===== src/rtl/fetch_controller_pkg.sv =====
`default_nettype none
// ============================================================================
// fetch_controller_pkg : opcodes, instruction fields and fetch FSM encoding
// Revision: 1.0
// ============================================================================
package fetch_controller_pkg;

   localparam logic [3:0] OP_JMP  = 4'hC;
   localparam logic [3:0] OP_CALL = 4'hD;
   localparam logic [3:0] OP_RET  = 4'hE;

   localparam int OPC_MSB = 15;
   localparam int OPC_LSB = 12;
   localparam int TGT_MSB = 11;
   localparam int TGT_LSB = 0;

   typedef enum logic [1:0] {
      ST_START  = 2'd0,
      ST_RUN    = 2'd1,
      ST_SQUASH = 2'd2
   } fetch_state_e;

endpackage
`default_nettype wire


===== src/rtl/fetch_controller_return_stack.sv =====
`default_nettype none
// ============================================================================
// return_stack : circular return-address stack, oldest entry lost on overflow
// Revision: 1.0
// ============================================================================
module return_stack #(
   parameter int DEPTH = 4
) (
   input  logic        clk,
   input  logic        rst_n,
   input  logic        push_i,
   input  logic        pop_i,
   input  logic [15:0] data_i,
   output logic [15:0] data_o,
   output logic        full_o,
   output logic        empty_o
);
   localparam int PW = $clog2(DEPTH);
   localparam logic [PW-1:0] PTR_ONE = PW'(1);
   localparam logic [PW:0]   CNT_ONE = (PW+1)'(1);
   localparam logic [PW:0]   CNT_MAX = (PW+1)'(DEPTH);

   logic [15:0]   mem_q [DEPTH];
   logic [PW-1:0] top_q;
   logic [PW:0]   cnt_q;
   logic [PW-1:0] top_inc;

   assign top_inc = top_q + PTR_ONE;
   assign data_o  = mem_q[top_q];
   assign full_o  = (cnt_q == CNT_MAX);
   assign empty_o = (cnt_q == '0);

   // Pointer wraps freely; a push while full lands on the oldest slot.
   always_ff @(posedge clk or negedge rst_n) begin
      if (!rst_n) begin
         top_q <= '0;
         cnt_q <= '0;
      end else if (push_i) begin
         top_q <= top_inc;
         if (!full_o) cnt_q <= cnt_q + CNT_ONE;
      end else if (pop_i && !empty_o) begin
         top_q <= top_q - PTR_ONE;
         cnt_q <= cnt_q - CNT_ONE;
      end
   end

   always_ff @(posedge clk) begin
      if (push_i) mem_q[top_inc] <= data_i;
   end

endmodule
`default_nettype wire


===== src/rtl/fetch_controller.sv =====
`default_nettype none
// ============================================================================
// fetch_controller : PC generation with JMP/CALL/RET decode, optional RAS
// (FETCH_RAS_EN). Revision: 1.0
// ============================================================================
module fetch_controller
   import fetch_controller_pkg::*;
#(
   parameter logic [15:0] RESET_PC  = 16'h0000,
   parameter int          RAS_DEPTH = 4
) (
   input  logic        clk,
   input  logic        rst_n,
   input  logic        stall,
   input  logic        kill,
   input  logic [15:0] redirect_pc,
   input  logic [15:0] instr,
   input  logic [15:0] ret_target,
   output logic [15:0] pc,
   output logic [15:0] fetch_pc,
   output logic        fetch_valid,
   output logic        ras_overflow,
   output logic        ras_underflow
);
   fetch_state_e state_q, state_d;
   logic [15:0]  pc_q, pc_d, fetch_pc_q, fetch_pc_d;
   logic [3:0]   opcode;
   logic         is_jmp, is_call, is_ret, taken, advance;
   logic [15:0]  jump_tgt, ret_pc, target;

   assign pc          = pc_q;
   assign fetch_pc    = fetch_pc_q;
   assign fetch_valid = (state_q == ST_RUN);
   assign advance     = !kill && !stall;

   assign opcode   = instr[OPC_MSB:OPC_LSB];
   assign is_jmp   = fetch_valid && (opcode == OP_JMP);
   assign is_call  = fetch_valid && (opcode == OP_CALL);
   assign is_ret   = fetch_valid && (opcode == OP_RET);
   assign taken    = is_jmp || is_call || is_ret;
   assign jump_tgt = {fetch_pc_q[15:TGT_MSB+1], instr[TGT_MSB:TGT_LSB]};
   assign target   = is_ret ? ret_pc : jump_tgt;

`ifdef FETCH_RAS_EN
   logic [15:0] ras_top;
   logic        ras_full, ras_empty, ras_push, ras_pop;
   logic        ovf_q, udf_q;
   logic        w_unused_ret;

   assign ras_push     = advance && is_call;
   assign ras_pop      = advance && is_ret;
   assign ret_pc       = ras_empty ? RESET_PC : ras_top;
   assign w_unused_ret = ^ret_target;

   return_stack #(.DEPTH(RAS_DEPTH)) u_ras (
      .clk     (clk),
      .rst_n   (rst_n),
      .push_i  (ras_push),
      .pop_i   (ras_pop),
      .data_i  (fetch_pc_q + 16'd2),
      .data_o  (ras_top),
      .full_o  (ras_full),
      .empty_o (ras_empty)
   );

   always_ff @(posedge clk or negedge rst_n) begin
      if (!rst_n) begin
         ovf_q <= 1'b0;
         udf_q <= 1'b0;
      end else begin
         if (ras_push && ras_full)  ovf_q <= 1'b1;
         if (ras_pop  && ras_empty) udf_q <= 1'b1;
      end
   end

   assign ras_overflow  = ovf_q;
   assign ras_underflow = udf_q;
`else
   logic w_unused_depth;

   assign ret_pc         = ret_target;
   assign ras_overflow   = 1'b0;
   assign ras_underflow  = 1'b0;
   assign w_unused_depth = (RAS_DEPTH == 0);
`endif

   always_ff @(posedge clk or negedge rst_n) begin
      if (!rst_n) begin
         state_q    <= ST_START;
         pc_q       <= RESET_PC;
         fetch_pc_q <= RESET_PC;
      end else begin
         state_q    <= state_d;
         pc_q       <= pc_d;
         fetch_pc_q <= fetch_pc_d;
      end
   end

   // Kill wins over stall; a taken transfer only ever decodes in RUN.
   always_comb begin
      state_d    = state_q;
      pc_d       = pc_q;
      fetch_pc_d = fetch_pc_q;
      if (kill) begin
         pc_d       = redirect_pc;
         fetch_pc_d = pc_q;
         state_d    = ST_SQUASH;
      end else if (!stall) begin
         fetch_pc_d = pc_q;
         if (taken) begin
            pc_d    = target;
            state_d = ST_SQUASH;
         end else begin
            pc_d    = pc_q + 16'd2;
            state_d = ST_RUN;
         end
      end
   end

endmodule
`default_nettype wire

===== config.mk =====
export PLATFORM = ihp-sg13g2
export DESIGN_NAME = fetch_controller
export DESIGN_NICKNAME = d
export VERILOG_FILES = /design/src/rtl/fetch_controller_pkg.sv /design/src/rtl/fetch_controller_return_stack.sv /design/src/rtl/fetch_controller.sv
export SDC_FILE = /design/constraint.sdc
export NUM_CORES = 1
export LEC_CHECK = 0
export ABC_AREA = 1
export BUFFER_PORTS_ARGS = -buffer_cell sg13g2_buf_2
export CAP_MARGIN = 20
export CORE_ASPECT_RATIO = 0.8
export CORE_MARGIN = 20
export CORE_UTILIZATION = 36
export DETAILED_ROUTE_END_ITERATION = 10
export HOLD_SLACK_MARGIN = 0.12
export PLACE_DENSITY = 0.69
export SETUP_SLACK_MARGIN = 0.5
export SKIP_LAST_GASP = 1
export SLEW_MARGIN = 20
export SYNTH_ARGS = -nofsm -noshare
export SYNTH_HDL_FRONTEND = slang
export SYNTH_SLANG_ARGS = --single-unit
export TNS_END_PERCENT = 20

===== constraint.sdc =====
create_clock -name clk -period 1.2 [get_ports clk]
set_input_delay 0 -clock clk [delete_from_list [all_inputs] [get_ports clk]]
set_output_delay 0 -clock clk [all_outputs]
set_load 0.05 [all_outputs]

After elaboration in Yosys (flattened, before gate mapping)
Cells that the tools add are included.
{"block": "totals", "reg_bits": 34, "word_cells": 23}
{"block": "op_classes", "n_eq_ne": 5, "n_reduce_logical": 5, "muxes": 9, "n_addsub": 1}
{"operator": "$mux 16", "count": 6}
{"operator": "$add 16x2->16 const B", "count": 1}
{"operator": "$eq 4x4->1 const B", "count": 3}
{"operator": "$mux 2", "count": 3}
{"operator": "$logic_and 1x1->1", "count": 3}
{"operator": "$eq 2x1->1 const B", "count": 1}
{"operator": "$logic_or 1x1->1", "count": 2}
{"operator": "$ne 2x1->1 const B", "count": 1}

Logic depth before layout (Yosys ltp)
Gate-level depths: netlist of the first run.
{"block": "depth", "ltp_word": 7, "depth_mapped": 10, "depth_no_buf": 10}

Worst setup path after synthesis of the first run
Ideal clock, no wire load.
{"block": "synth_timing", "path_type": "register to register", "startpoint": "register state_q[0]", "endpoint": "register pc_q[15], in the netlist pc[15]", "setup_time_ns": 0.125, "required_time_ns": 1.075, "stages_incl_launch_ff": 10, "arrival_time_ns": 1.403, "setup_slack_ns": -0.328, "n_path_buf": 1, "cell_sequence": "dfrbpq_1 > inv_1 > nor2_1 > and2_1 > nand2_1 > inv_1 > buf_2 > nand2b_1 > a221oi_1 > a21oi_1"}
{"block": "synth_between", "elab_chain_len": 7, "elab_cells_between_ends": 10, "cone_classes": "eq/ne: 1; mux: 4; reduce/logical: 5"}
{"item": "from (decl)", "line_no": "fetch_controller.sv:25", "text": "fetch_state_e state_q, state_d;"}
{"item": "from (signal assigned)", "line_no": "fetch_controller.sv:93", "text": "state_q <= state_d;"}
{"item": "$eq 2x1->1 (*)", "line_no": "fetch_controller.sv:33", "text": "assign fetch_valid = (state_q == ST_RUN);"}
{"item": "via fetch_valid", "line_no": "fetch_controller.sv:21", "text": "output logic fetch_valid,"}
{"item": "$logic_and 1x1->1, on equally long branches", "line_no": "fetch_controller.sv:37, fetch_controller.sv:38"}
{"item": "$logic_or 1x1->1 (2 in a row)", "line_no": "fetch_controller.sv:40", "text": "assign taken = is_jmp || is_call || is_ret;"}
{"item": "$mux 16 (*)", "line_no": "fetch_controller.sv:110", "text": "if (taken) begin"}
{"item": "$mux 16 (*)", "line_no": "fetch_controller.sv:108", "text": "end else if (!stall) begin"}
{"item": "$mux 16 (*)", "line_no": "fetch_controller.sv:104", "text": "if (kill) begin"}
{"item": "to (signal assigned)", "line_no": "fetch_controller.sv:94", "text": "pc_q <= pc_d;"}
{"item": "to (decl)", "line_no": "fetch_controller.sv:26", "text": "logic [15:0] pc_q, pc_d, fetch_pc_q, fetch_pc_d;"}
Mark *: on every way through the listed nets, which the timed path passes. The rest lies on a longest branch. The select of a mux whose other input is x is not followed.
A chain may end at the register's enable or synchronous reset.

Worst setup path in the final report of the first run
{"block": "layout_timing", "startpoint": "register pc_q[2], in the netlist pc[2]", "endpoint": "register pc_q[14], in the netlist pc[14]"}
{"block": "layout_between", "elab_chain_len": 4}
{"item": "$add 16x2->16", "line_no": "fetch_controller.sv:114", "text": "pc_d = pc_q + 16'd2;"}
{"item": "$mux 16", "line_no": "fetch_controller.sv:110"}
{"item": "$mux 16", "line_no": "fetch_controller.sv:108"}
{"item": "$mux 16", "line_no": "fetch_controller.sv:104"}
Every way passes these cells. The select of a mux whose other input is x is not followed.

==> results_dict.tcl, run 1 <==
set metrics [dict create \
    grt_pass1_wl_microns 15500 \
    antenna_cells 0 \
    ys_seq_area_share_pct 47.9 \
    fin_area_sq_mm 0.00552 \
    cp.required_ns 1.29 \
    hold_path_class "in2reg" \
    violations "setup timing" \
    reg2reg_slack_ns -0.08 \
    cts_buffers 9 \
    slew_headroom_pct 90.4 \
    ys_ff_latch 34 \
    area_growth_pct 58.8 \
    syn_area_sq_mm 0.00348 \
    die-area_sq_mm 0.0192 \
    finalSetupViolCount 5 \
    crit_path_max_incr_delay_ns 0.19 \
    power.density_mw_per_mm2 591 \
    min_period_ns 1.28 \
    grt_pass1_vias 2401 \
    wl_metal2_microns 5600 \
    start_util_pct 38.2 \
    finalWirelength_microns 10600 \
    dr_wl_metal3_microns 4480 \
    hold_ws_ns 0.143 \
    clock_latency_ns 0.22 \
    viasPerCell 5.53 \
    ctsLongestPathBuffers 2 \
    worstPathArrival_ns 1.37 \
    path_cells "nand2_2, nor3_2, nand4_1, nor3_2, nand3_1, nor3_2, inv_1, nand2_1, nand3_1, a22oi_1" \
    first_iter_violations 153 \
    cp-start-kind "flop" \
    rows 22 \
    cts_tree "built" \
    drc 0 \
    core_sq_mm 0.00910 \
    yosysUniqueCellTypes 23 \
    cts_root_buf "buf_4" \
    numClockSinks 34 \
    synth_top_area_share_pct 47.9 \
    ios 87 \
    cp_num_buf_inv 1 \
    layout-drive-gt1-share_pct 28.9 \
    critPathMaxFanout 3 \
    fin_util_pct 60.6 \
    cpMostUsedCell "nor3_2" \
    setup_slack_ns -0.0772 \
    die_w_microns 150 \
    drt_pre_antenna_iters 4 \
    p_leak_nw 267 \
    worst-setup-path-type "reg2reg" \
    die_h_microns 128 \
    num_vias 2389 \
    grt_antenna_before_repair 0 \
    run_status "finished with violations" \
    cpMaxStageDelayCell "dfrbpq_2" \
    totalPowerFinal_w 0.00326 \
    grt_usage_pct 7.38 \
    skew_ns 0.00484 \
    final_common_cell "buf_2" \
    cp_top_family "simple AND/OR/NAND/NOR gates" \
    fin_nets 479 \
    clk_pin_slew_worst_paths_ns 0.04 \
    gp_congestion 0.531 \
    maxSlewViolCount 0 \
    pre_cts_slack_ns -0.0642 \
    dp_hpwl_microns 7670 \
    post-route-period-util_pct 106 \
    placed_area_sq_mm 0.00450 \
    num_tap_cells 0 \
    dr_wl_metal4_microns 478 \
    hold_viol 0 \
    rsz0062_at_grt "true" \
    numPortBuffers 84 \
    drv_fanout 0 \
    drtAntennaViolNets 0 \
    synth_top_cell_by_area "dfrbpq_1" \
    max_freq_ghz 0.783 \
    endpoint_kind "flop" \
    max_cap_viol_count 0 \
    synth-main-ff-cell "dfrbpq_1" \
    grt_max_degree 9 \
    synthCells 244 \
    peakVddDrop_mv 6.37 \
    yosys_warnings 1 \
    wl_per_cell_microns 24.5 \
    avgSynthCellArea_sq_um 14.2 \
    tightestPinTransition_ns 0.241 \
    synthTopCellsByArea "dfrbpq_1 (48%), a21oi_1 (8.4%), inv_1 (6.3%), a22oi_1 (5.6%), nor2_1 (5.2%)" \
    grt_overflow_total 0 \
    final_cell_mix "buf_2 (92), buf_1 (48), inv_1 (43), dlygate4sd3_1 (43), a21oi_1 (32)" \
    h-tree-depth 3 \
]
cells in the mapped netlist (2+ instances only):
cell type,number
nand2b_1,14
nand2_2,2
dfrbpq_1,34
buf_1,12
a21oi_1,32
o21ai_1,9
nor3_2,3
nand2_1,19
a221oi_1,10
inv_1,40
nand3_1,15
nor2_1,25
a22oi_1,18
mux2_1,2
final cells by class:
cell class / count / area (sq um)
Multi-Input combinational cell: 154 / 1490
Clock buffer: 10 / 138
Clock inverter: 6 / 32.7
Tie cell: 2 / 14.5
Sequential cell: 34 / 1670
Timing Repair Buffer: 185 / 1940
Fill cell: 481 / 3580
Inverter: 41 / 230
final timing paths:
path / from / endpoint / cells after the start
min in group asynchronous: rst_n / fetch_pc[2] / 2
hold / removal: ret_target[13] / pc[13] / 5
hold reg to reg: fetch_pc[1] / fetch_pc[1] / 2
setup reg to reg: pc[2] / pc[14] / 10
setup / recovery: pc[2] / pc[14] / 10
max in group asynchronous: rst_n / fetch_pc[12] / 3
through the flow:
step | setup TNS [ns] | std cells
3_5_place_dp | -0.219 | 359
6_report | -0.307 | 432
3_3_place_gp | 0 | 359
4_1_cts | -0.253 | 424
2_1_floorplan | -1.27 | 245
5_1_grt | -1.04 | 432
state kept, by name, indices dropped and copies added, names as in the netlist:
signal    count
fetch_pc     16
pc           16
state_q       2
worst min-delay path, cell delays in order:
cell and delay, ns:
buf_2 0.06, inv_1 0.03, a21oi_1 0.06, a221oi_1 0.11, a22oi_1 0.08
power breakdown:
group | internal [W] | switching [W]
Clock | 0.000299 | 0.000277
Sequential | 0.00172 | 0.0000632
Combinational | 0.000338 | 0.000567
Total | 0.00235 | 0.000907
cells by family (layout without fill, tap and decap cells):
kind of cell,after synthesis,count (layout),share of synthesized area [%]
AO/OA/AOI/OAI,70,70,20.9
XOR/XNOR,1,1,0.418
buffers and inverters,55,242,9.92
flip-flops,34,34,47.9
multiplexers,2,2,1.04
other,1,2,0.209
AND/OR/NAND/NOR,81,81,19.6
timing repair:
action	CTS	global route
hold endpoints to repair	19	0
pin swaps	1	10
resized for setup	1	11
setup buffers	6	8
setup endpoints to repair	21	43
hold buffers	43	0
metal layers:
layer   track usage, %  part of all wire [%]
Metal2            18.9                    53
Metal4               0                   4.5
Metal5               0                     0
Metal3            11.5                    42
Power figures use the tool's default switching activity.
==> inputs of run 2 (changes only) <==
==> constraint.sdc (replaced) <==
create_clock -name clk -period 1.2 [get_ports clk]
set_input_delay 0.3 -clock clk [delete_from_list [all_inputs] [get_ports clk]]
set_output_delay 0.3 -clock clk [all_outputs]
set_load 0.05 [all_outputs]
==> results_dict.tcl, run 2 (same netlist as run 1, synthesis figures left out) <==
set metrics [dict create \
    first_iter_violations 96 \
    slew_headroom_pct 90.6 \
    drt_pre_antenna_iters 4 \
    viasPerCell 5.41 \
    wl_per_cell_microns 24.9 \
    ctsLongestPathBuffers 2 \
    grt_overflow_total 0 \
    run_status "finished with violations" \
    grt_pass1_wl_microns 15000 \
    num_vias 2147 \
    fin_area_sq_mm 0.00501 \
    cp-start-kind "flop" \
    hold_viol 0 \
    die_w_microns 150 \
    gp_congestion 0.524 \
    finalSetupViolCount 4 \
    power.density_mw_per_mm2 640 \
    grt_usage_pct 7.21 \
    grt_pass1_vias 2243 \
    worst-setup-path-type "reg2reg" \
    final_common_cell "buf_2" \
    finalWirelength_microns 9870 \
    peakVddDrop_mv 9.85 \
    post-route-period-util_pct 106 \
    cp.required_ns 1.30 \
    num_tap_cells 0 \
    numPortBuffers 84 \
    antenna_cells 0 \
    hold_path_class "in2reg" \
    cts_tree "built" \
    p_leak_nw 281 \
    final_cell_mix "buf_2 (95), buf_1 (46), inv_1 (41)" \
    maxSlewViolCount 0 \
    finalSetupTns_ns -0.224 \
    start_util_pct 38.2 \
    grt_antenna_before_repair 0 \
    rows 22 \
    h-tree-depth 3 \
    drc 0 \
    fin_nets 444 \
    clock_latency_ns 0.23 \
    fill_cells 552 \
    numClockSinks 34 \
    pre_cts_slack_ns -0.0680 \
    cts_buffers 9 \
    core_sq_mm 0.00910 \
    worstPathArrival_ns 1.37 \
    tightestPinTransition_ns 0.235 \
    setup_slack_ns -0.0747 \
    placed_area_sq_mm 0.00466 \
    skew_ns 0.00461 \
    multiInputGateArea_sq_mm 0.00152 \
    min_period_ns 1.27 \
    dp_hpwl_microns 7960 \
    endpoint_kind "flop" \
    die-area_sq_mm 0.0192 \
    die_h_microns 128 \
    cts_root_buf "buf_4" \
    fin_util_pct 55.0 \
    clk_pin_slew_worst_paths_ns 0.04 \
    cts_hold_buf 0 \
    layout-drive-gt1-share_pct 35.5 \
    violations "setup timing" \
    critPathMaxFanout 3 \
    area_growth_pct 44.1 \
    drtAntennaViolNets 0 \
    ios 87 \
    max_cap_viol_count 0 \
    rsz0062_at_grt "true" \
    max_freq_ghz 0.785 \
    seq_area_sq_mm 0.00167 \
    drv_fanout 0 \
    grt_max_degree 9 \
]
[run 2: cell count changes in the layout (fill, tap and decap cells not counted), sizes merged]
cell | before | now
buf | 152 | 160
dlygate4sd3 | 43 | 0
[run 2: final cells by class]
cell class,instances,share of cell area (%)
flip-flops and latches,34,33.4
multi-input cells,154,30.3
repair buffers,150,27.9
inverters,41,4.75
clock buffers,10,2.75
clock inverters,6,0.652
tie cells,2,0.290
[run 2: path summary, 6_finish.rpt]
kind | start | to | slack [ns] | cells after the start
max | pc[2] | pc[14] | -0.07 | 10
min | redirect_pc[0] | pc[0] | 0.29 | 3
max reg2reg | pc[2] | pc[14] | -0.07 | 10
min reg2reg | fetch_pc[2] | fetch_pc[2] | 0.30 | 2
max in group asynchronous | rst_n | state_q[1] | 0.58 | 2
min in group asynchronous | rst_n | pc[3] | 0.31 | 1
[run 2: critical path, stage by stage, from the launching register on]
cell and delay (ns):
dfrbpq_2 0.19, nand2_2 0.06, nor3_2 0.09, nand4_1 0.15, nor3_2 0.10, nand3_1 0.13
nor3_2 0.14, inv_1 0.07, nand2_1 0.04, nand3_1 0.07, a22oi_1 0.10
[run 2: per-stage QoR]
stage          cells  total power (W)  hold WS, ns
6_report         397          0.00320        0.291
5_1_grt          397          0.00334        0.271
4_1_cts          396          0.00321        0.275
3_5_place_dp     371          0.00261        0.295
3_3_place_gp     371          0.00260        0.291
2_1_floorplan    245          0.00229        0.285
[run 2: repair_timing]
action                     4_1_cts  5_1_grt
gates resized for setup         14        7
setup buffers                    9        1
pin swaps                       22        9
setup endpoints to repair       67       67
[run 2: report_power, final]
part | internal (W) | switching (W)
sequential | 0.00172 | 0.0000641
clock | 0.000299 | 0.000288
combinational | 0.000284 | 0.000552
[run 2: metal layers]
layer / up-vias / GRT usage [%] / wire length [microns]
Metal1: 1146 / - / -
Metal2: 955 / 18.5 / 5320
Metal3: 46 / 11.2 / 4280
Metal4: 0 / 0 / 271
Metal5: - / 0 / 0
==> inputs of run 3 (changes only) <==
--- a/config.mk
+++ b/config.mk
@@ -9,7 +9,6 @@
 export BUFFER_PORTS_ARGS = -buffer_cell sg13g2_buf_2
 export CAP_MARGIN = 20
 export CORE_ASPECT_RATIO = 0.8
-export CORE_MARGIN = 20
 export CORE_UTILIZATION = 36
 export DETAILED_ROUTE_END_ITERATION = 10
 export HOLD_SLACK_MARGIN = 0.12
==> results_dict.tcl, run 3 (same netlist as run 1, synthesis figures left out) <==
set metrics [dict create \
    run_status "finished with violations" \
    violations "setup timing" \
    critPathMaxFanout 3 \
    die-area_sq_mm 0.0178 \
    numPortBuffers 84 \
    die_w_microns 145 \
    num_tap_cells 0 \
    cts_root_buf "buf_4" \
    fin_area_sq_mm 0.00501 \
    cts_tree "built" \
    h-tree-depth 3 \
    clk_pin_slew_worst_paths_ns 0.04 \
    viasPerCell 5.43 \
    ctsLongestPathBuffers 2 \
    p_leak_nw 283 \
    post-route-period-util_pct 111 \
    max_freq_ghz 0.753 \
    hold_viol 0 \
    max_cap_viol_count 0 \
    core_sq_mm 0.00910 \
    grt_max_degree 9 \
    reg2reg_slack_ns -0.13 \
    ios 87 \
    dp_hpwl_microns 7670 \
    totalPowerFinal_w 0.00319 \
    crit_cells 10 \
    layout-drive-gt1-share_pct 37.4 \
    finalSetupTns_ns -0.422 \
    finalSetupViolCount 5 \
    cp-start-kind "flop" \
    grt_overflow_total 0 \
    path_cells "nand2_2, nor3_2, nand4_1, nor3_2, nand3_1, nor3_2, nand2_2, nand2_2, nand3_1, a21oi_1" \
    antenna_cells 0 \
    drv_fanout 0 \
    first_iter_violations 125 \
    gp_congestion 0.523 \
    min_to "pc[2]" \
    slew_headroom_pct 90.4 \
    start_util_pct 38.2 \
    cts_buffers 9 \
    holdCritStartpoint "redirect_pc[2]" \
    reg2reg_depth 10 \
    skew_ns 0.00362 \
    whs_path_depth 3 \
    crit_path_max_incr_delay_ns 0.19 \
    cpMaxStageDelayCell "dfrbpq_2" \
    final_common_cell "buf_2" \
    final_cell_mix "buf_2 (93), buf_1 (43), inv_1 (37)" \
    wl_per_cell_microns 24.3 \
    hold_path_class "in2reg" \
    rows 22 \
    rsz0062_at_grt "true" \
    drt_pre_antenna_iters 4 \
    endpoint_kind "flop" \
    cp_num_buf_inv 0 \
    fin_nets 441 \
    clock_latency_ns 0.23 \
    finalWirelength_microns 9570 \
    die_h_microns 123 \
    cp_top_family "simple AND/OR/NAND/NOR gates" \
    grt_antenna_before_repair 0 \
    setup_slack_ns -0.129 \
    drc 0 \
    tightestPinTransition_ns 0.241 \
    numClockSinks 34 \
    num_vias 2133 \
    peakVddDrop_mv 5.40 \
    maxSlewViolCount 0 \
    drtAntennaViolNets 0 \
    min_period_ns 1.33 \
    rr_startpoint "pc[2]" \
    grt_usage_pct 7.34 \
    grt_pass1_wl_microns 14700 \
    worstPathArrival_ns 1.43 \
    area_growth_pct 44.1 \
    placed_area_sq_mm 0.00459 \
    reg2reg_to "pc[15]" \
    grt_pass1_vias 2222 \
    pre_cts_slack_ns -0.0966 \
    worst-setup-path-type "reg2reg" \
    power.density_mw_per_mm2 636 \
    cp.required_ns 1.30 \
    cts_hold_buf 0 \
]
[run 3: worst max path at each step]
stage                          from  endpoint  slack [ns]
after floorplan               pc[2]    pc[14]       -0.23
after detailed placement      pc[2]    pc[14]        -0.1
after global routing          pc[2]    pc[15]       -0.24
after CTS                     pc[2]    pc[15]        -0.1
after global placement    instr[15]     pc[1]      -0.006
final                         pc[2]    pc[15]       -0.13
[run 3: layout make-up]
cell class                 count  area [sq um]
fill                         545          4090
sequential                    34          1670
timing repair buffer         147          1390
tie                            2          14.5
inverter                      41           249
clock buffer                   9           131
multi-input combinational    154          1520
clock inverter                 6          32.7
[run 3: timing repair]
action | 4_1_cts | 5_1_grt
pin swaps | 9 | 10
setup endpoints to repair | 67 | 67
endpoints found under the hold margin | 0 | 0
setup buffers | 6 | 5
resized for setup | 16 | 20
[run 3: where the power goes]
group          total, W  internal (W)  switching, W
clock network  0.000580      0.000290      0.000290
logic          0.000826      0.000279      0.000547
registers       0.00178       0.00172     0.0000636
total           0.00319       0.00229      0.000900
[run 3: worst min-delay path: cells and delay by family]
family | cells | cell delay (ns)
compound gates | 2 | 0.13
buf+inv | 1 | 0.06
[run 3: through the flow]
| step | util [%] | hold slack, ns | cells |
|---|---|---|---|
| 2_1_floorplan | - | 0.285 | 245 |
| 3_3_place_gp | 50.4 | 0.288 | 367 |
| 3_5_place_dp | 50.4 | 0.293 | 367 |
| 4_1_cts | 53.7 | 0.279 | 388 |
| 5_1_grt | 55.0 | 0.271 | 393 |
| 6_report | 55.0 | 0.291 | 393 |
[run 3: layer usage]
layer | up-vias | track usage (%) | routed length (microns)
Metal1 | 1143 | - | -
Metal2 | 960 | 18.2 | 4920
Metal3 | 30 | 11.8 | 4370
Metal4 | 0 | 0.154 | 279
Metal5 | - | 0 | 0
